Note: the PDK is modified. The flow below ran on IHP SG13G2 with a modified .lib file, in which the cells' delays, pin capacitances and power were randomly rescaled. The results are therefore not those of the original IHP SG13G2. The other PDK files (.lef, .gds, wire RC) are unchanged.

`src/rtl/instruction_pkg.sv`:
```
// Shared instruction field layout for the encoder and the decoder.
// Holds field widths, format codes, the field bundle type, and the
// word encode/decode functions, so both directions use one bit layout.
package instruction_pkg;

  localparam int INSTR_W = 20;
  localparam int OP_W    = 6;
  localparam int REG_W   = 2;
  localparam int SMIMM_W = 10;
  localparam int BGIMM_W = 12;
  localparam int JUMP_W  = 11;
  localparam int IMEM_W  = 11;

  localparam logic [1:0] FMT_RRR = 2'd0;
  localparam logic [1:0] FMT_RRI = 2'd1;
  localparam logic [1:0] FMT_RI  = 2'd2;
  localparam logic [1:0] FMT_J   = 2'd3;

  // Zero padding at the LSB end of the short formats
  localparam int RRR_PAD = INSTR_W - OP_W - 3 * REG_W;
  localparam int J_PAD   = INSTR_W - OP_W - JUMP_W;

  typedef logic [INSTR_W-1:0] instrWord_t;

  typedef struct packed {
    logic [OP_W-1:0]    opcode;
    logic [REG_W-1:0]   rAlpha;
    logic [REG_W-1:0]   rBeta;
    logic [REG_W-1:0]   rGamma;
    logic [SMIMM_W-1:0] smImm;
    logic [BGIMM_W-1:0] bgImm;
    logic [JUMP_W-1:0]  jumpAddress;
  } instrFields_t;

  function automatic instrWord_t encodeWord(input logic [1:0] fmt, input instrFields_t f);
    instrWord_t w;
    case (fmt)
      FMT_RRR: w = {f.opcode, f.rAlpha, f.rBeta, f.rGamma, {RRR_PAD{1'b0}}};
      FMT_RRI: w = {f.opcode, f.rAlpha, f.rBeta, f.smImm};
      FMT_RI:  w = {f.opcode, f.rAlpha, f.bgImm};
      default: w = {f.opcode, f.jumpAddress, {J_PAD{1'b0}}};
    endcase
    return w;
  endfunction

  // Fields not carried by the given format come back as zero.
  function automatic instrFields_t decodeWord(input logic [1:0] fmt, input instrWord_t w);
    instrFields_t f;
    f = '0;
    f.opcode = w[INSTR_W-1 -: OP_W];
    case (fmt)
      FMT_RRR: begin
        f.rAlpha = w[INSTR_W-OP_W-1 -: REG_W];
        f.rBeta  = w[INSTR_W-OP_W-REG_W-1 -: REG_W];
        f.rGamma = w[INSTR_W-OP_W-2*REG_W-1 -: REG_W];
      end
      FMT_RRI: begin
        f.rAlpha = w[INSTR_W-OP_W-1 -: REG_W];
        f.rBeta  = w[INSTR_W-OP_W-REG_W-1 -: REG_W];
        f.smImm  = w[SMIMM_W-1:0];
      end
      FMT_RI: begin
        f.rAlpha = w[INSTR_W-OP_W-1 -: REG_W];
        f.bgImm  = w[BGIMM_W-1:0];
      end
      default: f.jumpAddress = w[INSTR_W-OP_W-1 -: JUMP_W];
    endcase
    return f;
  endfunction

endpackage

```
`src/rtl/instruction_encoder_fifo.sv`:
```
// encoder_fifo: synchronous staging FIFO for encoded instruction words.
// Ports: clk, reset (async, active-high, clears pointers/count only),
//   push/pushData (write, ignored when full), pop/popData (head word,
//   pop ignored when empty), full, empty, count (words held).
// DEPTH must be a power of two so the pointers wrap naturally.
module encoder_fifo
  import instruction_pkg::*;
#(
  parameter int DATA_W = INSTR_W,
  parameter int DEPTH  = 4
) (
  input  logic                       clk,
  input  logic                       reset,
  input  logic                       push,
  input  logic [DATA_W-1:0]          pushData,
  input  logic                       pop,
  output logic [DATA_W-1:0]          popData,
  output logic                       full,
  output logic                       empty,
  output logic [$clog2(DEPTH):0]     count
);

  localparam int PTR_W = $clog2(DEPTH);
  localparam logic [PTR_W-1:0] PTR_ONE  = 1;
  localparam logic [PTR_W:0]   CNT_ONE  = 1;
  localparam logic [PTR_W:0]   CNT_FULL = (PTR_W+1)'(DEPTH);

  logic [DATA_W-1:0] store [DEPTH];
  logic [PTR_W-1:0]  wrPtr;
  logic [PTR_W-1:0]  rdPtr;
  logic [PTR_W:0]    cnt;
  logic              doPush;
  logic              doPop;

  assign full    = (cnt == CNT_FULL);
  assign empty   = (cnt == '0);
  assign count   = cnt;
  assign popData = store[rdPtr];
  // Full is judged on the pre-pop count: a push into a full FIFO is refused
  // even when a pop happens on the same edge.
  assign doPush  = push & ~full;
  assign doPop   = pop & ~empty;

  always_ff @(posedge clk) begin
    if (doPush) store[wrPtr] <= pushData;
  end

  always_ff @(posedge clk or posedge reset) begin
    if (reset) begin
      wrPtr <= '0;
      rdPtr <= '0;
      cnt   <= '0;
    end else begin
      if (doPush) wrPtr <= wrPtr + PTR_ONE;
      if (doPop)  rdPtr <= rdPtr + PTR_ONE;
      case ({doPush, doPop})
        2'b10:   cnt <= cnt + CNT_ONE;
        2'b01:   cnt <= cnt - CNT_ONE;
        default: cnt <= cnt;
      endcase
    end
  end

endmodule

```
`src/rtl/instruction_encoder.sv`:
```
// instruction_encoder: encodes instruction fields into words and streams
// them into instruction memory through a small staging FIFO.
// Ports: clk, reset (async, active-high); start/base_addr open a session;
//   in_valid/in_ready/in_last + format/opcode/rAlpha/rBeta/rGamma/smImm/
//   bgImm/jumpAddress are the field input handshake; mem_we/mem_ready/
//   mem_addr/mem_wdata are the memory write handshake; busy, done (pulse),
//   overflow (sticky) and word_count report session status.
module instruction_encoder
  import instruction_pkg::*;
#(
  parameter int INSTRUCTION_SIZE     = INSTR_W,
  parameter int OP_SIZE              = OP_W,
  parameter int REG_ADDRESS_SIZE     = REG_W,
  parameter int SMALL_IMMEDIATE_SIZE = SMIMM_W,
  parameter int BIG_IMMEDIATE_SIZE   = BGIMM_W,
  parameter int JUMP_ADDRESS_SIZE    = JUMP_W,
  parameter int IMEM_ADDRESS_SIZE    = IMEM_W,
  parameter int FIFO_DEPTH           = 4
) (
  input  logic                            clk,
  input  logic                            reset,
  input  logic                            start,
  input  logic [IMEM_ADDRESS_SIZE-1:0]    base_addr,
  input  logic                            in_valid,
  output logic                            in_ready,
  input  logic                            in_last,
  input  logic [1:0]                      format,
  input  logic [OP_SIZE-1:0]              opcode,
  input  logic [REG_ADDRESS_SIZE-1:0]     rAlpha,
  input  logic [REG_ADDRESS_SIZE-1:0]     rBeta,
  input  logic [REG_ADDRESS_SIZE-1:0]     rGamma,
  input  logic [SMALL_IMMEDIATE_SIZE-1:0] smImm,
  input  logic [BIG_IMMEDIATE_SIZE-1:0]   bgImm,
  input  logic [JUMP_ADDRESS_SIZE-1:0]    jumpAddress,
  output logic                            mem_we,
  input  logic                            mem_ready,
  output logic [IMEM_ADDRESS_SIZE-1:0]    mem_addr,
  output logic [INSTRUCTION_SIZE-1:0]     mem_wdata,
  output logic                            busy,
  output logic                            done,
  output logic                            overflow,
  output logic [IMEM_ADDRESS_SIZE:0]      word_count
);

  localparam logic [1:0] IDLE   = 2'd0;
  localparam logic [1:0] ACTIVE = 2'd1;
  localparam logic [1:0] FLUSH  = 2'd2;
  localparam logic [1:0] DONE   = 2'd3;

  localparam int CNT_W = $clog2(FIFO_DEPTH) + 1;
  localparam logic [CNT_W-1:0]             FIFO_ONE = 1;
  localparam logic [IMEM_ADDRESS_SIZE-1:0] ADDR_ONE = 1;
  localparam logic [IMEM_ADDRESS_SIZE-1:0] ADDR_MAX = '1;
  localparam logic [IMEM_ADDRESS_SIZE:0]   WC_ONE   = 1;

  logic [1:0]                      state;
  logic [IMEM_ADDRESS_SIZE-1:0]    addrCnt;
  logic [IMEM_ADDRESS_SIZE:0]      wordCnt;
  logic                            overflowFlag;
  logic                            exhausted;   // last memory address already written

  logic                            fifoFull;
  logic                            fifoEmpty;
  logic [CNT_W-1:0]                fifoCount;
  logic [INSTRUCTION_SIZE-1:0]     fifoHead;
  logic [INSTRUCTION_SIZE-1:0]     encoded;
  instrFields_t                    fields;

  logic draining;
  logic accept;
  logic pop;
  logic writeDone;
  logic discard;
  logic lastOut;

  assign fields = '{opcode: opcode, rAlpha: rAlpha, rBeta: rBeta, rGamma: rGamma,
                    smImm: smImm, bgImm: bgImm, jumpAddress: jumpAddress};
  assign encoded = encodeWord(format, fields);

  assign draining  = (state == ACTIVE) || (state == FLUSH);
  assign in_ready  = (state == ACTIVE) & ~fifoFull;
  assign accept    = in_valid & in_ready;
  assign mem_we    = draining & ~fifoEmpty & ~exhausted;
  // Once memory is exhausted the head is dropped every cycle without
  // waiting on mem_ready, so the session still drains and finishes.
  assign pop       = draining & ~fifoEmpty & (exhausted | mem_ready);
  assign writeDone = mem_we & mem_ready;
  assign discard   = pop & exhausted;
  assign lastOut   = pop & (fifoCount == FIFO_ONE);

  assign mem_addr   = addrCnt;
  assign mem_wdata  = fifoHead;
  assign busy       = draining;
  assign done       = (state == DONE);
  assign overflow   = overflowFlag;
  assign word_count = wordCnt;

  encoder_fifo #(
    .DATA_W (INSTRUCTION_SIZE),
    .DEPTH  (FIFO_DEPTH)
  ) stageFifo (
    .clk      (clk),
    .reset    (reset),
    .push     (accept),
    .pushData (encoded),
    .pop      (pop),
    .popData  (fifoHead),
    .full     (fifoFull),
    .empty    (fifoEmpty),
    .count    (fifoCount)
  );

  always_ff @(posedge clk or posedge reset) begin
    if (reset) begin
      state        <= IDLE;
      addrCnt      <= '0;
      wordCnt      <= '0;
      overflowFlag <= 1'b0;
      exhausted    <= 1'b0;
    end else begin
      case (state)
        IDLE: begin
          if (start) begin
            state        <= ACTIVE;
            addrCnt      <= base_addr;
            wordCnt      <= '0;
            overflowFlag <= 1'b0;
            exhausted    <= 1'b0;
          end
        end
        ACTIVE: if (accept && in_last) state <= FLUSH;
        FLUSH:  if (fifoEmpty || lastOut) state <= DONE;
        default: state <= IDLE;
      endcase

      // Writes only occur while draining, so they never collide with the
      // session-start load above.
      if (writeDone) begin
        wordCnt <= wordCnt + WC_ONE;
        if (addrCnt == ADDR_MAX) exhausted <= 1'b1;
        else                     addrCnt   <= addrCnt + ADDR_ONE;
      end
      if (discard) overflowFlag <= 1'b1;
    end
  end

endmodule
```
`config.mk`:
```
export PLATFORM = ihp-sg13g2
export DESIGN_NAME = instruction_encoder
export DESIGN_NICKNAME = d
export VERILOG_FILES = /design/src/rtl/instruction_pkg.sv /design/src/rtl/instruction_encoder_fifo.sv /design/src/rtl/instruction_encoder.sv
export SDC_FILE = /design/constraint.sdc
export NUM_CORES = 1
export LEC_CHECK = 0
export BUFFER_PORTS_ARGS = -buffer_cell sg13g2_buf_2
export CAP_MARGIN = 20
export CORE_AREA = 30 30 216 219
export DETAILED_ROUTE_END_ITERATION = 7
export DIE_AREA = 0 0 246 249
export LIB_FILES = /design/modified/sg13g2_stdcell_typ_1p20V_25C.lib
export SETUP_SLACK_MARGIN = 0.3
export SLEW_MARGIN = 40
export SYNTH_ARGS = -nofsm -noshare
export SYNTH_HDL_FRONTEND = slang
export SYNTH_SLANG_ARGS = --single-unit
export TNS_END_PERCENT = 5
```
`constraint.sdc`:
```
create_clock -name clk -period 1.9 [get_ports clk]
set_clock_uncertainty 0.2 [all_clocks]
set_input_delay 0.38 -clock clk [delete_from_list [all_inputs] [get_ports clk]]
set_output_delay 0.38 -clock clk [all_outputs]
set_load 0.005 [all_outputs]
```
`ihp-sg13g2_excerpts/config.mk`:
```
# From ihp-sg13g2/config.mk (excerpt)
# A value set with ?= is a default, which the design's own settings replace.
export DONT_USE_CELLS += \
sg13g2_lgcp_1 \
sg13g2_sighold \
sg13g2_slgcp_1 \
sg13g2_dfrbp_2
export IO_PLACER_V ?= Metal2
export IO_PLACER_H ?= Metal3
export CORE_MARGIN ?= 17.5
export PLACE_DENSITY ?= 0.65
export MIN_ROUTING_LAYER    ?= Metal2
export MAX_ROUTING_LAYER    ?= Metal5
```
`ihp-sg13g2_excerpts/tech.lef`:
```
# From ihp-sg13g2/lef/sg13g2_tech.lef (excerpt)
LAYER Metal2
  TYPE ROUTING ;
  DIRECTION VERTICAL ;
  PITCH 0.48 ;
  WIDTH 0.20 ;
END Metal2
LAYER Metal3
  TYPE ROUTING ;
  DIRECTION HORIZONTAL ;
  PITCH 0.42 ;
  WIDTH 0.20 ;
END Metal3
LAYER Metal4
  TYPE ROUTING ;
  DIRECTION VERTICAL ;
  PITCH 0.48 ;
  WIDTH 0.20 ;
END Metal4
LAYER Metal5
  TYPE ROUTING ;
  DIRECTION HORIZONTAL ;
  PITCH 0.42 ;
  WIDTH 0.20 ;
END Metal5
# From ihp-sg13g2/lef/sg13g2_stdcell.lef (excerpt)
SITE CoreSite
  CLASS CORE ;
  SIZE 0.48 BY 3.78 ;
END CoreSite
```
`ihp-sg13g2_excerpts/setRC.tcl`:
```
# From ihp-sg13g2/setRC.tcl (excerpt)
# Resistance in kohm and capacitance in pF, per um of wire. Final timing uses extracted values instead.
set_layer_rc -layer Metal2 -resistance 2.53519E-03 -capacitance 1.69121E-04
set_layer_rc -layer Metal3 -resistance 1.54329E-03 -capacitance 1.82832E-04
set_layer_rc -layer Metal4 -resistance 6.31424E-04 -capacitance 1.66454E-04
set_layer_rc -layer Metal5 -resistance 6.84051E-04 -capacitance 8.57431E-05
set_wire_rc -signal -resistance 2.07259E-03 -capacitance 1.73072E-04
set_wire_rc -clock -resistance 2.48603E-03 -capacitance 1.44812E-04
```
`ihp-sg13g2_excerpts/modified/cells.lib`:
```
/* Modified .lib (not the original IHP SG13G2 values) */
/* Excerpt of the modified library that the flow read. Cells: for some kinds of gate, the type with
   the most total area after synthesis (run 1). Some cells of the worst setup path after layout (run
   1) are included. Delay tables are given for some arcs of that path, cut to the rows and columns
   near its slews and loads. Where several tables fit an arc's edges, the slowest sets its delay;
   tables that set no delay on this path are left out. The other tables are samples, cut to their
   first index points. Other cells, attributes and tables are omitted. */
/* /design/modified/sg13g2_stdcell_typ_1p20V_25C.lib (modified) */
library (sg13g2_stdcell_typ_1p20V_25C) {
  delay_model : table_lookup;
  capacitive_load_unit (1,pf);
  leakage_power_unit : "1pW";
  time_unit : "1ns";
  voltage_unit : "1V";
  nom_voltage : 1.2;
  power_lut_template (POWER_7x7ds1) {
    variable_1 : input_transition_time;
    variable_2 : total_output_net_capacitance;
  }
  lu_table_template (TIMING_DELAY_7x7ds1) {
    variable_1 : input_net_transition;
    variable_2 : total_output_net_capacitance;
  }
  power_lut_template (passive_POWER_7x1ds1) {
    variable_1 : input_transition_time;
  }
  cell (sg13g2_a21oi_1) {
    area : 9.072;
    cell_leakage_power : 56.0937;
    pin (Y) {
      direction : "output";
      function : "!((A1*A2)+B1)";
      max_capacitance : 0.3;
      timing () {
        related_pin : "A1";
        timing_sense : negative_unate;
        timing_type : combinational;
        cell_rise (TIMING_DELAY_7x7ds1) {
          index_1 ("0.0186, 0.0966");
          index_2 ("0.001, 0.0234, 0.039");
          values ( \
            "0.0337753, 0.128666, 0.19349", \
            "0.0523064, 0.152037, 0.217166" \
          );
        }
      }
    }
    pin (A1) {
      direction : "input";
      capacitance : 0.00412907;
      rise_capacitance : 0.00409071;
      fall_capacitance : 0.00416743;
    }
    pin (A2) {
      direction : "input";
      capacitance : 0.0041778;
      rise_capacitance : 0.00424127;
      fall_capacitance : 0.00411433;
    }
    pin (B1) {
      direction : "input";
      capacitance : 0.00394326;
      rise_capacitance : 0.00403986;
      fall_capacitance : 0.00384667;
    }
  }
  cell (sg13g2_and2_1) {
    area : 9.072;
    cell_leakage_power : 115.592;
    pin (X) {
      direction : "output";
      function : "(A*B)";
      max_capacitance : 0.3;
      timing () {
        related_pin : "A";
        timing_sense : positive_unate;
        timing_type : combinational;
        cell_rise (TIMING_DELAY_7x7ds1) {
          index_1 ("0.0186, 0.0966, 0.174");
          index_2 ("0.001, 0.0234, 0.039");
          values ( \
            "0.0596677, 0.121574, 0.160907", \
            "0.0886385, 0.151421, 0.190685", \
            "0.10765, 0.171176, 0.210643" \
          );
        }
      }
    }
    pin (A) {
      direction : "input";
      capacitance : 0.00236458;
      rise_capacitance : 0.00236626;
      fall_capacitance : 0.00236289;
    }
    pin (B) {
      direction : "input";
      capacitance : 0.00235859;
      rise_capacitance : 0.00240823;
      fall_capacitance : 0.00230895;
    }
  }
  cell (sg13g2_buf_1) {
    area : 7.2576;
    cell_leakage_power : 67.2934;
    pin (X) {
      direction : "output";
      function : "A";
      max_capacitance : 0.3;
      timing () {
        related_pin : "A";
        timing_sense : positive_unate;
        timing_type : combinational;
        cell_rise (TIMING_DELAY_7x7ds1) {
          index_1 ("0.0186, 0.0966, 0.174, 0.3294");
          index_2 ("0.0648, 0.108");
          values ( \
            "0.152341, 0.23164", \
            "0.174695, 0.254116", \
            "0.188944, 0.268258", \
            "0.209746, 0.288967" \
          );
        }
      }
    }
    pin (A) {
      direction : "input";
      capacitance : 0.00230866;
      rise_capacitance : 0.00233858;
      fall_capacitance : 0.00227873;
    }
  }
  cell (sg13g2_buf_2) {
    area : 9.072;
    pin (X) {
      direction : "output";
      function : "A";
      max_capacitance : 0.6;
      timing () {
        related_pin : "A";
        timing_sense : positive_unate;
        timing_type : combinational;
        cell_fall (TIMING_DELAY_7x7ds1) {
          index_1 ("0.0186, 0.0966");
          index_2 ("0.001, 0.0468");
          values ( \
            "0.0402915, 0.0808949", \
            "0.0642369, 0.105698" \
          );
        }
      }
    }
    pin (A) {
      direction : "input";
      capacitance : 0.00267165;
      rise_capacitance : 0.00271626;
      fall_capacitance : 0.00262703;
    }
  }
  cell (sg13g2_dfrbpq_1) {
    area : 48.9888;
    cell_leakage_power : 490.095;
    pin (Q) {
      direction : "output";
      function : "IQ";
      max_capacitance : 0.3;
      timing () {
        related_pin : "CLK";
        timing_sense : non_unate;
        timing_type : rising_edge;
        cell_rise (TIMING_DELAY_7x7ds1) {
          index_1 ("0.0186, 0.0966, 0.174");
          index_2 ("0.0234, 0.039, 0.0648");
          values ( \
            "0.172814, 0.2066, 0.262659", \
            "0.202568, 0.236445, 0.292224", \
            "0.222495, 0.256363, 0.312134" \
          );
        }
      }
    }
    pin (CLK) {
      direction : "input";
      capacitance : 0.0034344;
      rise_capacitance : 0.00368199;
      fall_capacitance : 0.00314555;
      internal_power () {
        rise_power (passive_POWER_7x1ds1) {
          index_1 ("0.0186, 0.0966, 0.174");
          values ( \
            "0.0079537, 0.00767556, 0.00769457" \
          );
        }
      }
    }
    pin (D) {
      direction : "input";
      capacitance : 0.00176033;
      rise_capacitance : 0.00174782;
      fall_capacitance : 0.00177285;
    }
    pin (RESET_B) {
      direction : "input";
      capacitance : 0.00630746;
      rise_capacitance : 0.00631977;
      fall_capacitance : 0.00629719;
    }
    ff (IQ,IQN) {
      clear : "RESET_B'";
      clocked_on : "CLK";
      next_state : "D";
    }
  }
  cell (sg13g2_inv_1) {
    area : 5.4432;
    cell_leakage_power : 28.9815;
    pin (Y) {
      direction : "output";
      function : "!(A)";
      max_capacitance : 0.3;
      timing () {
        related_pin : "A";
        timing_sense : negative_unate;
        timing_type : combinational;
        cell_rise (TIMING_DELAY_7x7ds1) {
          index_1 ("0.0186, 0.0966, 0.174");
          index_2 ("0.001, 0.0234");
          values ( \
            "0.0215929, 0.0891417", \
            "0.0418251, 0.133748", \
            "0.0519323, 0.169082" \
          );
        }
      }
    }
    pin (A) {
      direction : "input";
      capacitance : 0.00372769;
      rise_capacitance : 0.00379496;
      fall_capacitance : 0.00366042;
    }
  }
  cell (sg13g2_mux2_1) {
    area : 18.144;
    cell_leakage_power : 123.169;
    pin (X) {
      direction : "output";
      function : "(!S*A0)+(S*A1)";
      max_capacitance : 0.3;
      internal_power () {
        related_pin : "S";
        rise_power (POWER_7x7ds1) {
          index_1 ("0.0186, 0.0966, 0.174");
          index_2 ("0.001, 0.0234");
          values ( \
            "0.00698911, 0.00728217", \
            "0.00691878, 0.00719698", \
            "0.00689476, 0.00711844" \
          );
        }
      }
    }
    pin (A0) {
      direction : "input";
      capacitance : 0.00350349;
      rise_capacitance : 0.00355699;
      fall_capacitance : 0.00344998;
    }
    pin (A1) {
      direction : "input";
      capacitance : 0.00363461;
      rise_capacitance : 0.00368789;
      fall_capacitance : 0.00358132;
    }
    pin (S) {
      direction : "input";
      capacitance : 0.00636339;
      rise_capacitance : 0.0064217;
      fall_capacitance : 0.00630508;
    }
  }
  cell (sg13g2_mux4_1) {
    area : 38.1024;
    pin (X) {
      direction : "output";
      function : "(A0*(!S0*!S1))+(A1*(S0*!S1))+(A2*(!S0*S1))+(A3*(S0*S1))";
      max_capacitance : 0.3;
      timing () {
        related_pin : "S0";
        timing_sense : negative_unate;
        timing_type : combinational;
        when : "(A2 * !A3 * S1)";
        cell_fall (TIMING_DELAY_7x7ds1) {
          index_1 ("0.174, 0.3294, 0.6408");
          index_2 ("0.001, 0.0234, 0.039");
          values ( \
            "0.199957, 0.262108, 0.292828", \
            "0.228573, 0.290576, 0.321172", \
            "0.271324, 0.333534, 0.364028" \
          );
        }
      }
    }
    pin (A0) {
      direction : "input";
      capacitance : 0.00350582;
      rise_capacitance : 0.00356061;
      fall_capacitance : 0.00345104;
    }
    pin (A1) {
      direction : "input";
      capacitance : 0.00347727;
      rise_capacitance : 0.00352869;
      fall_capacitance : 0.00342586;
    }
    pin (A2) {
      direction : "input";
      capacitance : 0.00350412;
      rise_capacitance : 0.00355673;
      fall_capacitance : 0.00345152;
    }
    pin (A3) {
      direction : "input";
      capacitance : 0.00358194;
      rise_capacitance : 0.00363307;
      fall_capacitance : 0.0035308;
    }
    pin (S0) {
      direction : "input";
      capacitance : 0.0103935;
      rise_capacitance : 0.0123866;
      fall_capacitance : 0.00840029;
    }
    pin (S1) {
      direction : "input";
      capacitance : 0.00632274;
      rise_capacitance : 0.00639236;
      fall_capacitance : 0.00625313;
    }
  }
  cell (sg13g2_nand2_1) {
    area : 7.2576;
    cell_leakage_power : 74.746;
    pin (Y) {
      direction : "output";
      function : "!(A*B)";
      max_capacitance : 0.3;
      timing () {
        related_pin : "A";
        timing_sense : negative_unate;
        timing_type : combinational;
        cell_rise (TIMING_DELAY_7x7ds1) {
          index_1 ("0.0186, 0.0966, 0.174");
          index_2 ("0.001, 0.0234, 0.039");
          values ( \
            "0.0238539, 0.0912033, 0.136601", \
            "0.0458909, 0.135989, 0.183006", \
            "0.0568883, 0.171473, 0.224106" \
          );
        }
      }
    }
    pin (A) {
      direction : "input";
      capacitance : 0.00265506;
      rise_capacitance : 0.00269343;
      fall_capacitance : 0.00261668;
    }
    pin (B) {
      direction : "input";
      capacitance : 0.00273987;
      rise_capacitance : 0.00284835;
      fall_capacitance : 0.00263138;
    }
  }
  cell (sg13g2_nor2_1) {
    area : 7.2576;
    cell_leakage_power : 59.7049;
    pin (Y) {
      direction : "output";
      function : "!(A+B)";
      max_capacitance : 0.3;
      timing () {
        related_pin : "A";
        timing_sense : negative_unate;
        timing_type : combinational;
        cell_rise (TIMING_DELAY_7x7ds1) {
          index_1 ("0.0186, 0.0966");
          index_2 ("0.001, 0.0234");
          values ( \
            "0.0343973, 0.141792", \
            "0.0538007, 0.167313" \
          );
        }
      }
    }
    pin (A) {
      direction : "input";
      capacitance : 0.00337515;
      rise_capacitance : 0.00334352;
      fall_capacitance : 0.00340679;
    }
    pin (B) {
      direction : "input";
      capacitance : 0.00324016;
      rise_capacitance : 0.00332197;
      fall_capacitance : 0.00315833;
    }
  }
  cell (sg13g2_o21ai_1) {
    area : 9.072;
    cell_leakage_power : 87.3816;
    pin (Y) {
      direction : "output";
      function : "!((A1+A2)*B1)";
      max_capacitance : 0.3;
      timing () {
        related_pin : "A1";
        timing_sense : negative_unate;
        timing_type : combinational;
        cell_rise (TIMING_DELAY_7x7ds1) {
          index_1 ("0.0186, 0.0966");
          index_2 ("0.001, 0.0234");
          values ( \
            "0.0608258, 0.203501", \
            "0.086767, 0.232989" \
          );
        }
      }
      internal_power () {
        related_pin : "B1";
        rise_power (POWER_7x7ds1) {
          index_1 ("0.0186, 0.0966");
          index_2 ("0.001, 0.0234, 0.039");
          values ( \
            "0.00138091, 0.00179967, 0.00179346", \
            "0.00125586, 0.00160722, 0.00163899" \
          );
        }
      }
    }
    pin (A1) {
      direction : "input";
      capacitance : 0.00387728;
      rise_capacitance : 0.00398381;
      fall_capacitance : 0.00377076;
    }
    pin (A2) {
      direction : "input";
      capacitance : 0.00384169;
      rise_capacitance : 0.00405667;
      fall_capacitance : 0.00362671;
    }
    pin (B1) {
      direction : "input";
      capacitance : 0.00369107;
      rise_capacitance : 0.00379456;
      fall_capacitance : 0.00358759;
    }
  }
  cell (sg13g2_or3_1) {
    area : 12.7008;
    cell_leakage_power : 73.1538;
    pin (X) {
      direction : "output";
      function : "(A+B+C)";
      max_capacitance : 0.3;
      timing () {
        related_pin : "A";
        timing_sense : positive_unate;
        timing_type : combinational;
        cell_rise (TIMING_DELAY_7x7ds1) {
          index_1 ("0.0186, 0.0966, 0.174");
          index_2 ("0.001, 0.0234, 0.039");
          values ( \
            "0.0432528, 0.088572, 0.117858", \
            "0.0706461, 0.11623, 0.145488", \
            "0.0892701, 0.135585, 0.164819" \
          );
        }
      }
    }
    pin (A) {
      direction : "input";
      capacitance : 0.00350221;
      rise_capacitance : 0.00351649;
      fall_capacitance : 0.00348794;
    }
    pin (B) {
      direction : "input";
      capacitance : 0.0034123;
      rise_capacitance : 0.00346191;
      fall_capacitance : 0.00336269;
    }
    pin (C) {
      direction : "input";
      capacitance : 0.00324416;
      rise_capacitance : 0.00337418;
      fall_capacitance : 0.00311415;
    }
  }
  cell (sg13g2_tiehi) {
    area : 7.2576;
    cell_leakage_power : 48.7755;
    pin (L_HI) {
      direction : "output";
      function : "1";
    }
  }
  cell (sg13g2_xnor2_1) {
    area : 14.5152;
    cell_leakage_power : 140.232;
    pin (Y) {
      direction : "output";
      function : "!(A^B)";
      max_capacitance : 0.3;
      timing () {
        related_pin : "A";
        timing_sense : non_unate;
        timing_type : combinational;
        cell_rise (TIMING_DELAY_7x7ds1) {
          index_1 ("0.0186, 0.0966, 0.174");
          index_2 ("0.001, 0.0234, 0.039");
          values ( \
            "0.0663632, 0.227426, 0.337143", \
            "0.0999641, 0.266671, 0.376832", \
            "0.120838, 0.300568, 0.41168" \
          );
        }
      }
    }
    pin (A) {
      direction : "input";
      capacitance : 0.00624019;
      rise_capacitance : 0.00627703;
      fall_capacitance : 0.00620335;
    }
    pin (B) {
      direction : "input";
      capacitance : 0.00564802;
      rise_capacitance : 0.00567167;
      fall_capacitance : 0.00562438;
    }
  }
}
```
Results with the modified .lib:
# Word-level counts from Yosys, hierarchy flattened
# Memory sizes are Yosys's and may differ from the RTL's.
# Index checks and enable logic that the tools add are counted.
# W data, S select, Z words.
# classes
n_addsub	6
n_bitwise	14
muxes	22
reduce_logical	14
eq_ne	13
# op_table
op	count
$mux W11	4
$pmux W14 S3	1
$mux W12	3
$add A12 B1 Y12 const B	1
$add A11 B1 Y11 const B	1
$eq A11 B11 Y1 const B	1
$and A1 B1 Y1	10
$reduce_bool A2 Y1	5
$mux W1	9
$eq A2 B2 Y1 const B	4
$eq A2 B1 Y1 const B	3
$mux W2	3
$pmux W2 S3	1
$pmux W3 S2	1
$add A2 B1 Y2 const B	2
$logic_not A2 Y1	2
$ne A2 B1 Y1 const B	2
$reduce_and A2 Y1	2
$add A3 B1 Y3 const B	1
$eq A3 B1 Y1 const B	1
$eq A3 B3 Y1 const B	1
$logic_not A3 Y1	1
$not A1 Y1	3
$reduce_and A3 Y1	1
5 further kinds	6
# totals
output_inout_bits	48
regBits	34
mem_bits_rw	80
memories	1
wordCells	78
in_bits	64
# mem_list
name	depth	word_bits	read_ports	rd_clocked_by_memory_dff	write_ports	line	rtl
stageFifo.store	4	20	1	0	1	instruction_encoder_fifo.sv:28	logic [DATA_W-1:0] store [DEPTH];

# Depth between registers and ports, before layout
# Gate-level depths: netlist (run 1).
# logic_depth
word_depth	8
depth_mapped	9
depth_no_buf	6

# Cells and area by module
# A second synthesis (run 1) with hierarchy kept.
# unflattened
cells_unflattened	471
hier_area_um2	10704.5
# by_module_without_submodules
module	instances	seq_area_each_um2	area_per_inst_um2	cells_per_inst
encoder_fifo	1	4262.0	7243.1	244
instruction_encoder	1	1322.7	3461.4	227

# Least setup slack after synthesis (run 1)
# Ideal clock, no wire load.
# synth_path
path_type	register to output
start	register stageFifo.rdPtr[0]
end	output port mem_wdata[0]
slack_ns	0.620
required_ns	1.320
stages_incl_launch_ff	4
t_arrival_ns	0.700
path_buffers	2
path_cell_list	dfrbpq_1 buf_1 buf_1 mux4_1
# synth_between
elab_chain_cells	1
# synth_lines
element	line	rtl
start, declared	instruction_encoder_fifo.sv:30	logic [PTR_W-1:0] rdPtr;
start signal, assigned	instruction_encoder_fifo.sv:55	if (doPop) rdPtr <= rdPtr + PTR_ONE;
$mem_v2 Z4 W20	n/a	
end, declared	instruction_encoder.sv:38	output logic [INSTRUCTION_SIZE-1:0] mem_wdata,
# Every way passes these cells.

# Final worst setup path (run 1)
# layout_path
start	register stageFifo.rdPtr[0]
end	output port mem_wdata[13]
# The elaborated chain is that of the path after synthesis.

# The excerpt's cells in the synthesized netlist (run 1)
# synth_cells_by_type
lib_cell	count	area_um2
dfrbpq_1	114	5584.7
mux2_1	47	852.8
mux4_1	22	838.3
o21ai_1	69	626.0
nand2_1	62	450.0
buf_1	28	203.2
a21oi_1	21	190.5
nor2_1	20	145.2
xnor2_1	10	145.2
buf_2	10	90.7
and2_1	7	63.5
inv_1	8	43.5
or3_1	1	12.7
tiehi	1	7.3
other types (22)	80	966.7
all cells	500	10220.2

# Slew, load and delay along the final worst setup path (run 1)
# With extracted wires. A load is pins plus wire; the timer also models wire resistance, so a delay can differ from the table's value at that load.
# layout_path_start
path_type	register to output
launch_clk_at_ns	0.2246
# layout_path_arcs
lib_cell	arc	edges	input_wire_delay_ns	in_slew_ns	output_load_pF	arc_delay_ns	t_out_ns
dfrbpq_1	CLK->Q	rise->rise	0.0000	0.0156	0.0456	0.2190	0.4436
buf_1	A->X	rise->rise	0.0012	0.1479	0.0768	0.2053	0.6501
mux4_1	S0->X	rise->fall	0.0011	0.2087	0.0138	0.2417	0.8930
buf_2	A->X	fall->fall	0.0003	0.0565	0.0093	0.0593	0.9526
# layout_capture
t_arrival_ns	0.9527
required_ns	1.3200
slack_ns	0.3673

Results with the modified .lib:
==> impl_metrics.tcl, run 1 <==
set metrics [dict create \
    status "finished, violations left" \
    violations "max-fanout violations" \
    antenna_found_initial 0 \
    grt_pass1_wl_mm 31.7 \
    p_per_area_nw_per_um2 797 \
    avgViaCountPerCell 5.53 \
    power.internal_mw 7.73 \
    gp_congestion 0.550 \
    numCtsBuffers 49 \
    vias 4201 \
    drv_slew 0 \
    relSlewSlack_pct 87.4 \
    critical_path_required_ps 1320 \
    syn_inst 500 \
    r2r_end "mem_addr[3]" \
    nNetsFinal 811 \
    hold_viol 0 \
    fmaxAchievable_mhz 652 \
    synth_cell_types 36 \
    drv_cap 0 \
    wl_per_cell_um 28.2 \
    r2r-start "state[1]" \
    startpoint_type "flip-flop" \
    r2r_cells 6 \
    synth-seq-area-share_pct 54.6 \
    synth_area_per_cell_um2 20.4 \
    first_pass_iters 4 \
    clk_pin_slew_ps 20 \
    crit_family "buffers and inverters" \
    hold_start "stageFifo.store[1][10]" \
    p_sw_mw 2.91 \
    cp-end-kind "output pin" \
    insertedDiodeCount 0 \
    yosys_warnings 1 \
    pre_cts_ws_ps 367 \
    slowest_delay_ps 240 \
    cp_num_buf_inv 2 \
    hold_depth 2 \
    placed_cell_area_um2 11800 \
    period_minus_slack_ps 1530 \
    r2r_slack_ps 460 \
    drive_gt1_share_pct 22.7 \
    area_delta_synth_final_pct 30.6 \
    hold_buffers 0 \
    core-area_um2 34400 \
    peakVddDrop_uv 11800 \
    die_w_um 246 \
    critPathKind "flip-flop to output pin" \
    worst_pin_slew_ps 316 \
    grt_overflow 0 \
    path_cells "buf_1 > mux4_1 > buf_2" \
    grt_max_degree 17 \
    drt_wl_total_mm 21.4 \
    ant_nets 0 \
    num_tap_cells 0 \
    sequentialPowerShare_pct 36.6 \
    grt_usage_pct 4.62 \
    min_path_type "flip-flop to flip-flop" \
    pwr-share-comb_pct 25.9 \
    dp_hpwl_mm 16.8 \
    drv_fanout 1 \
    drc 0 \
    cts_root_buf "buf_8" \
    io_pins 112 \
    clkPwrFrac_pct 37.5 \
    cp_max_fo 6 \
    grt_pass1_vias 4466 \
    finalSetupTns_ps 0 \
    cts_max_path_buffers 3 \
    worstPathArrival_ps 950 \
    fin_area_um2 13300 \
    switching_share_pct 27.4 \
    setup-violations-final 0 \
    synth-main-ff-cell "dfrbpq_1" \
    slowest_stage "mux4_1" \
    place.port_buffers 111 \
    rows 49 \
    layout_setup_ws_ps 367 \
    rsz0062_at_grt "no" \
    p_leak_nw 1160 \
    ys_seq_elements 114 \
    synthesis.area_um2 10200 \
    die-area_um2 61300 \
    initial_core_util_pct 29.7 \
    hold_end "stageFifo.store[1][10]" \
    htreeDepth 5 \
    numClockSinks 114 \
    clk_latency_ps 230 \
    cts_tree "built" \
    initialDrtViolationCount 148 \
    finalCritPeriodShare_pct 80.7 \
    die_height_um 249 \
]
[how the worst max path moves through the flow]
stage               cells past startpoint  slack, ps                    end               start
floorplan                               1        420              exhausted               reset
global placement                        9        370  stageFifo.store[2][7]            in_valid
detailed placement                      8        370  stageFifo.store[3][5]            in_valid
CTS                                     3        330          mem_wdata[11]  stageFifo.rdPtr[0]
global route                            3        310          mem_wdata[10]  stageFifo.rdPtr[0]
finish                                  3        370          mem_wdata[13]  stageFifo.rdPtr[0]
[layout by cell type (no fill, tap or decap)]
master and n:
buf_1 43, xnor2_1 10, tiehi 80, or3_1 1, and3_1 3, buf_2 114, a22oi_1 9, nand4_1 1
dfrbpq_1 114, inv_2 1, nor4_1 1, and4_1 3, o21ai_1 69, nor2b_1 3, nor2_1 20, nand2_1 62
xor2_1 8, a21oi_2 1, or2_1 1, nor3_1 5, a21o_1 6, buf_8 33, mux2_1 47, nand3b_1 3
a221oi_1 1, nand2b_1 8, nand2b_2 1, nand3_1 17, inv_1 22, nor3_2 2, and2_1 7, nor4_2 1
buf_16 16, a21oi_1 21, buf_4 3, mux4_1 22
[power by group through the flow]
stage	Clock [mW]	Combinational, mW	Sequential, mW
2_1_floorplan	0	2.01	3.68
3_3_place_gp	0	2.79	3.91
3_5_place_dp	0	2.81	3.93
4_1_cts	4.03	2.83	3.92
5_1_grt	4.15	3.06	4.00
6_report	3.99	2.75	3.90
[stage by stage]
step                      utilization, %  hold slack (ps)  power, mW  instances
after global placement              34.2             28.5       6.70        696
after floorplan                        -             20.3       5.70        579
after CTS                           38.8             35.8       10.8        759
after global routing                38.8             45.7       11.2        759
final                               38.8             34.8       10.6        759
after detailed placement            34.2             31.9       6.74        696
[state kept, by name, summed over array words and instances (netlist names)]
register and cells:
exhausted 1, stageFifo.count 3, state 2, stageFifo.rdPtr 2, stageFifo.wrPtr 2, stageFifo.store 80, mem_addr 11, overflow 1
word_count 12
[cell usage after synthesis, types with 2 or more instances]
cell type	instances	share of area, %
nand2_1	62	4.4
and3_1	3	0.37
xnor2_1	10	1.4
dfrbpq_1	114	55
inv_1	8	0.43
a21oi_1	21	1.9
a22oi_1	9	0.96
buf_8	2	0.46
buf_2	10	0.89
nor2b_1	3	0.27
nand3b_1	3	0.37
mux4_1	22	8.2
nor3_1	5	0.44
nor3_2	2	0.32
buf_1	28	2.0
mux2_1	47	8.3
nand2b_1	8	0.71
and2_1	7	0.62
buf_4	2	0.28
and4_1	3	0.43
nor2_1	20	1.4
a21o_1	6	0.75
xor2_1	8	1.1
nand3_1	17	1.5
o21ai_1	69	6.1
[kinds of logic after synthesis]
| group | synth area share, % |
|---|---|
| multiplexers | 16.5 |
| other | 0.0710 |
| buffers and inverters | 4.56 |
| flip-flops | 54.6 |
| AO/OA/AOI/OAI | 9.97 |
| AND/OR/NAND/NOR | 11.6 |
| XOR/XNOR | 2.56 |
[per-layer routing]
layer   routed length, um  GRT usage [%]  up-vias
Metal5                  0              0        -
Metal4                128              0        0
Metal3               9500           7.57       25
Metal2              11800           11.3     1861
Metal1                  -              -     2315
[worst min-delay path, delay by kind of cell (launching register included)]
kind               cells  cell delay, ps
AOI/OAI and AO/OA      1              40
DFF                    1             130
and+or+nand+nor        1              40
[cell type report]
class	instances	area (um2)
Sequential cell	114	5580
Timing Repair Buffer	160	1390
Inverter	9	50.8
Multi-Input combinational cell	333	4160
Tie cell	80	581
Fill cell	2104	21100
Clock inverter	14	76.2
Clock buffer	49	1500
[timing repair]
item	4_1_cts	5_1_grt
resized for setup	0	1
setup buffers	0	0
setup endpoints to repair	0	6
Power figures use the tool's default switching activity.
==> run 2: changes to the inputs <==
==> constraint.sdc (replaced) <==
create_clock -name clk -period 1.4 [get_ports clk]
set_clock_uncertainty 0.2 [all_clocks]
set_input_delay 0.28 -clock clk [delete_from_list [all_inputs] [get_ports clk]]
set_output_delay 0.28 -clock clk [all_outputs]
set_load 0.005 [all_outputs]
Results with the modified .lib:
==> run 2 against run 1 <==
- the flow still finishes with violations (max-fanout violations)
- flip-flop and latch count unchanged
- sequential power increased by 35%
- clock-buffer cell count unchanged
- via count increased by 4.0%
- combinational power increased by 55%
- register-to-register slack got worse by 220 ps
- sequential share of layout area decreased by 1.6 points
- global-route usage increased by 0.19 points
- setup slack got worse by 200 ps
- critical endpoint is now mem_wdata[6]
- largest power group unchanged
- highest routed layer unchanged
==> impl_metrics.tcl, run 2 (synthesis gave the netlist of run 1 again) <==
set metrics [dict create \
    status "finished, violations left" \
    violations "max-fanout violations" \
    insertedDiodeCount 0 \
    largest_reg_flops 80 \
    fin_area_um2 13900 \
    multi_input_area_um2 4190 \
    setup-violations-final 0 \
    drt_wl_total_mm 22.2 \
    wl_per_cell_um 27.9 \
    die_w_um 246 \
    core-area_um2 34400 \
    rows 49 \
    regArea_um2 5590 \
    stdcell_count 796 \
    initialDrtViolationCount 138 \
    peakVddDrop_uv 14500 \
    pwr-share-comb_pct 28.5 \
    clk_latency_ps 230 \
    hold_viol 0 \
    avgViaCountPerCell 5.49 \
    largest-register "stageFifo.store" \
    n_fill_cell 2084 \
    p_sw_mw 4.10 \
    switching_share_pct 27.4 \
    critical_path_required_ps 920 \
    drv_slew 0 \
    r2r-start "word_count[2]" \
    die_height_um 249 \
    ant_nets 0 \
    drv_fanout 1 \
    place.port_buffers 111 \
    cp-end-kind "output pin" \
    p_leak_nw 1140 \
    io_pins 112 \
    rsz0062_at_grt "yes" \
    grt_pass1_wl_mm 33.4 \
    vias 4367 \
    postLayoutCoreUtil_pct 40.4 \
    p_per_area_nw_per_um2 1080 \
    htreeDepth 5 \
    grt_overflow 0 \
    placed_cell_area_um2 11900 \
    clk_pin_slew_ps 20 \
    min_path_type "primary input to flip-flop" \
    relSlewSlack_pct 89.3 \
    dp_hpwl_mm 16.9 \
    fmaxAchievable_mhz 814 \
    use_metal3_pct 7.87 \
    grt_usage_pct 4.80 \
    cp_max_fo 5 \
    startpoint_type "flip-flop" \
    die-area_um2 61300 \
    total_power_mw 15.0 \
    antenna_found_initial 0 \
    critPathKind "flip-flop to output pin" \
    nNetsFinal 848 \
    use_metal2_pct 11.8 \
    grt_pass1_vias 4754 \
    place_inst 706 \
    gr-max-usage-layer "Metal2" \
    cts_max_path_buffers 3 \
    worst_pin_slew_ps 268 \
    drc 0 \
    first_pass_iters 4 \
    numClockSinks 114 \
    num_tap_cells 0 \
    cts_root_buf "buf_8" \
    worstPathArrival_ps 750 \
    area_delta_synth_final_pct 36.0 \
    grt_max_degree 17 \
    grt_use_metal4_pct 0 \
    finalSetupTns_ps 0 \
    clkPwrFrac_pct 36.3 \
    initial_core_util_pct 29.7 \
    drive_gt1_share_pct 26.3 \
    gp_congestion 0.555 \
    power.internal_mw 10.9 \
    sequentialPowerShare_pct 35.2 \
    drv_cap 0 \
    period_minus_slack_ps 1230 \
    cts_tree "built" \
    numCtsBuffers 49 \
    final_cell_mix "126 x buf_2, 110 x dfrbpq_1, 80 x tiehi" \
    startpoint "stageFifo.rdPtr[0]" \
    hold_start "opcode[3]" \
    finalCritPeriodShare_pct 87.7 \
    mostFrequentLayoutCell "buf_2" \
]
[run 2: changes by cell type in the layout (fill, tap and decap cells not counted), moves of 2 or more]
| cell | delta |
|---|---|
| buf_2 | +12 |
| buf_1 | +8 |
| buf_4 | +6 |
| buf_8 | +6 |
| dfrbpq_1 | -4 |
| dfrbpq_2 | +4 |
| dlygate4sd3_1 | +4 |
| inv_1 | -2 |
| nand2_1 | -2 |
| nand2_2 | +2 |
| nor3_1 | -2 |
| nor3_2 | +2 |
[run 2: path summary, 6_finish.rpt]
kind	end	slack, ps	cells past startpoint
hold reg to reg	stageFifo.store[2][0]	30	2
min in group asynchronous	state[1]	60	2
setup / recovery	mem_wdata[6]	170	3
hold / removal	stageFifo.store[3][17]	20	2
setup reg to reg	word_count[9]	240	5
max in group asynchronous	stageFifo.rdPtr[1]	730	3
[run 2: power groups by stage]
stage          clock network, mW  logic, mW  registers [mW]
2_1_floorplan                  0       2.73            5.00
3_3_place_gp                   0       3.93            5.24
3_5_place_dp                   0       4.00            5.26
4_1_cts                     5.47       4.15            5.27
5_1_grt                     5.63       4.73            5.41
6_report                    5.43       4.26            5.27
[run 2: final cells by class]
class                           instances  area share [%]
Clock buffer                           49            10.8
Clock inverter                         14           0.548
Inverter                                9           0.418
Multi-Input combinational cell        333            30.1
Sequential cell                       114            40.2
Tie cell                               80            4.18
Timing Repair Buffer                  197            13.6
[run 2: worst max-delay path: stages, from the launching register on]
cell and delay [ps]:
dfrbpq_2 170, buf_4 110, mux4_1 190, buf_2 50
[run 2: metrics by stage]
stage                     setup WS (ps)  hold WS (ps)
after detailed placement           72.2          32.6
after CTS                           146          3.19
final                               172          18.0
after floorplan                     220          20.3
after global placement             90.8          27.7
after global routing                123          5.70
[run 2: per-layer routing]
metal / vias up / wire length (um)
Metal1: 2389 / -
Metal2: 1951 / 12300
Metal3: 27 / 9710
Metal4: 0 / 161
Metal5: - / 0
[run 2: timing repair]
item | in CTS | in global routing
endpoints found under the setup margin | 131 | 133
hold buffers | 4 | 0
setup buffers | 4 | 19
pin swaps | 1 | 8
hold endpoints to repair | 7 | 0
resized for setup | 11 | 24
==> run 3: changes to the inputs <==
--- a/config.mk
+++ b/config.mk
@@ -11,6 +11,7 @@
 export DETAILED_ROUTE_END_ITERATION = 7
 export DIE_AREA = 0 0 246 249
 export LIB_FILES = /design/modified/sg13g2_stdcell_typ_1p20V_25C.lib
+export PLACE_DENSITY = 0.53
 export SETUP_SLACK_MARGIN = 0.3
 export SLEW_MARGIN = 40
 export SYNTH_ARGS = -nofsm -noshare
==> constraint.sdc (replaced) <==
create_clock -name clk -period 1.28 [get_ports clk]
set_clock_uncertainty 0.2 [all_clocks]
set_input_delay 0.256 -clock clk [delete_from_list [all_inputs] [get_ports clk]]
set_output_delay 0.256 -clock clk [all_outputs]
set_load 0.005 [all_outputs]
Results with the modified .lib:
==> run 3 against run 2 <==
- the run still ends with max-fanout violations unresolved
- cell count increased by 0.88%
- via count increased by 1.9%
- largest cell class unchanged
- critical path type unchanged
- sequential share of layout area decreased by 0.73 points
- clock-buffer cell count unchanged
==> impl_metrics.tcl, run 3 (synthesis gave the netlist of run 1 again) <==
set metrics [dict create \
    status "finished, violations left" \
    violations "max-fanout violations" \
    largest_reg_flops 80 \
    p_leak_nw 1120 \
    antenna_found_initial 0 \
    core-area_um2 34400 \
    grt_pass1_wl_mm 34.0 \
    first_pass_iters 4 \
    worst_pin_slew_ps 261 \
    peakVddDrop_uv 12200 \
    io_pins 112 \
    nNetsFinal 855 \
    initialDrtViolationCount 176 \
    rsz0062_at_grt "yes" \
    hold_viol 0 \
    avgViaCountPerCell 5.54 \
    largest-register "stageFifo.store" \
    power.internal_mw 12.2 \
    numClockSinks 114 \
    critical_path_required_ps 820 \
    worstPathArrival_ps 740 \
    numCtsBuffers 49 \
    pwr-share-comb_pct 30.1 \
    fmaxAchievable_mhz 838 \
    final_cell_mix "136 x buf_2, 109 x dfrbpq_1, 80 x tiehi" \
    cp-end-kind "output pin" \
    vias 4449 \
    dp_hpwl_mm 17.6 \
    num_tap_cells 0 \
    setup-violations-final 0 \
    clk_pin_slew_ps 20 \
    period_minus_slack_ps 1190 \
    die_height_um 249 \
    gp_congestion 0.576 \
    htreeDepth 5 \
    mostFrequentLayoutCell "buf_2" \
    drv_slew 0 \
    clkPwrFrac_pct 35.4 \
    finalCritPeriodShare_pct 93.2 \
    cp_max_fo 5 \
    rows 49 \
    p_per_area_nw_per_um2 1180 \
    ant_nets 0 \
    initial_core_util_pct 29.7 \
    startpoint_type "flip-flop" \
    sequentialPowerShare_pct 34.5 \
    cts_tree "built" \
    stdcell_count 803 \
    postLayoutCoreUtil_pct 41.1 \
    min_path_type "primary input to flip-flop" \
    grt_pass1_vias 4792 \
    insertedDiodeCount 0 \
    drv_cap 0 \
    drc 0 \
    drive_gt1_share_pct 28.4 \
    fin_hold_ws_ps 27.6 \
    die_w_um 246 \
    finalSetupTns_ps 0 \
    p_sw_mw 4.55 \
    n_fill_cell 2115 \
    drv_fanout 1 \
    switching_share_pct 27.2 \
    clk_latency_ps 230 \
    critPathKind "flip-flop to output pin" \
    wl_per_cell_um 28.5 \
    place.port_buffers 111 \
    die-area_um2 61300 \
    total_power_mw 16.7 \
    grt_usage_pct 4.90 \
    cts_root_buf "buf_8" \
    area_delta_synth_final_pct 38.5 \
    relSlewSlack_pct 89.6 \
    grt_overflow 0 \
    cts_max_path_buffers 3 \
    grt_max_degree 17 \
    place_inst 712 \
    drt_wl_total_mm 22.9 \
]
-- run 3: cell types whose count changed in the layout (fill, tap and decap cells not counted), moves of 2 or more --
| cell | delta |
|---|---|
| nor2_2 | +2 |
| dlygate4sd3_1 | +5 |
| buf_16 | +3 |
| buf_2 | +10 |
| nor2_1 | -2 |
| buf_1 | -12 |
-- run 3: power by group through the flow --
stage / clock network [mW] / logic (mW) / registers [mW]
floorplan: 0 / 2.99 / 5.47
global placement: 0 / 4.43 / 5.72
detailed placement: 0 / 4.49 / 5.78
CTS: 5.96 / 4.86 / 5.75
global route: 6.16 / 5.54 / 5.90
finish: 5.91 / 5.04 / 5.75
-- run 3: through the flow --
stage          worst slack, ps  area (um2)
2_1_floorplan              101       10800
3_3_place_gp              53.3       12000
3_5_place_dp              35.2       12000
4_1_cts                   71.2       13900
5_1_grt                   1.93       14200
6_report                  86.7       14200
-- run 3: path summary, 6_finish.rpt --
check | depth (start not counted) | start | endpoint | slack, ps
min in group asynchronous | 2 | reset | mem_addr[1] | 70
max in group asynchronous | 3 | reset | word_count[0] | 590
hold / removal | 3 | base_addr[10] | mem_addr[10] | 30
setup reg to reg | 5 | word_count[0] | word_count[11] | 100
setup / recovery | 4 | stageFifo.rdPtr[0] | mem_wdata[8] | 90
hold reg to reg | 2 | stageFifo.store[3][6] | stageFifo.store[3][6] | 30
-- run 3: repair_timing --
item | in CTS | in global routing
hold buffers | 9 | 0
gates resized for setup | 12 | 47
pin swaps | 2 | 14
setup buffers | 7 | 12
hold endpoints to repair | 27 | 0
endpoints found under the setup margin | 137 | 147
-- run 3: layer usage --
| layer | part of all wire (%) | global-route usage (%) | wire length [um] |
|---|---|---|---|
| Metal2 | 52 | 11.4 | 11800 |
| Metal3 | 48 | 8.50 | 10900 |
| Metal4 | 0.91 | 0 | 207 |
| Metal5 | 0 | 0 | 0 |
-- run 3: cell type report --
type,instances,area (um2),area share [%]
Sequential cell,114,5590,39.5
Multi-Input combinational cell,333,4210,29.7
Timing Repair Buffer,204,2140,15.1
Clock buffer,49,1500,10.6
Tie cell,80,581,4.10
Clock inverter,14,76.2,0.538
Inverter,9,56.2,0.397
-- run 3: critical path, stage by stage, from the launching register on --
cell	delay (ps)
dfrbpq_2	150
buf_8	60
buf_16	50
mux4_1	180
buf_2	60
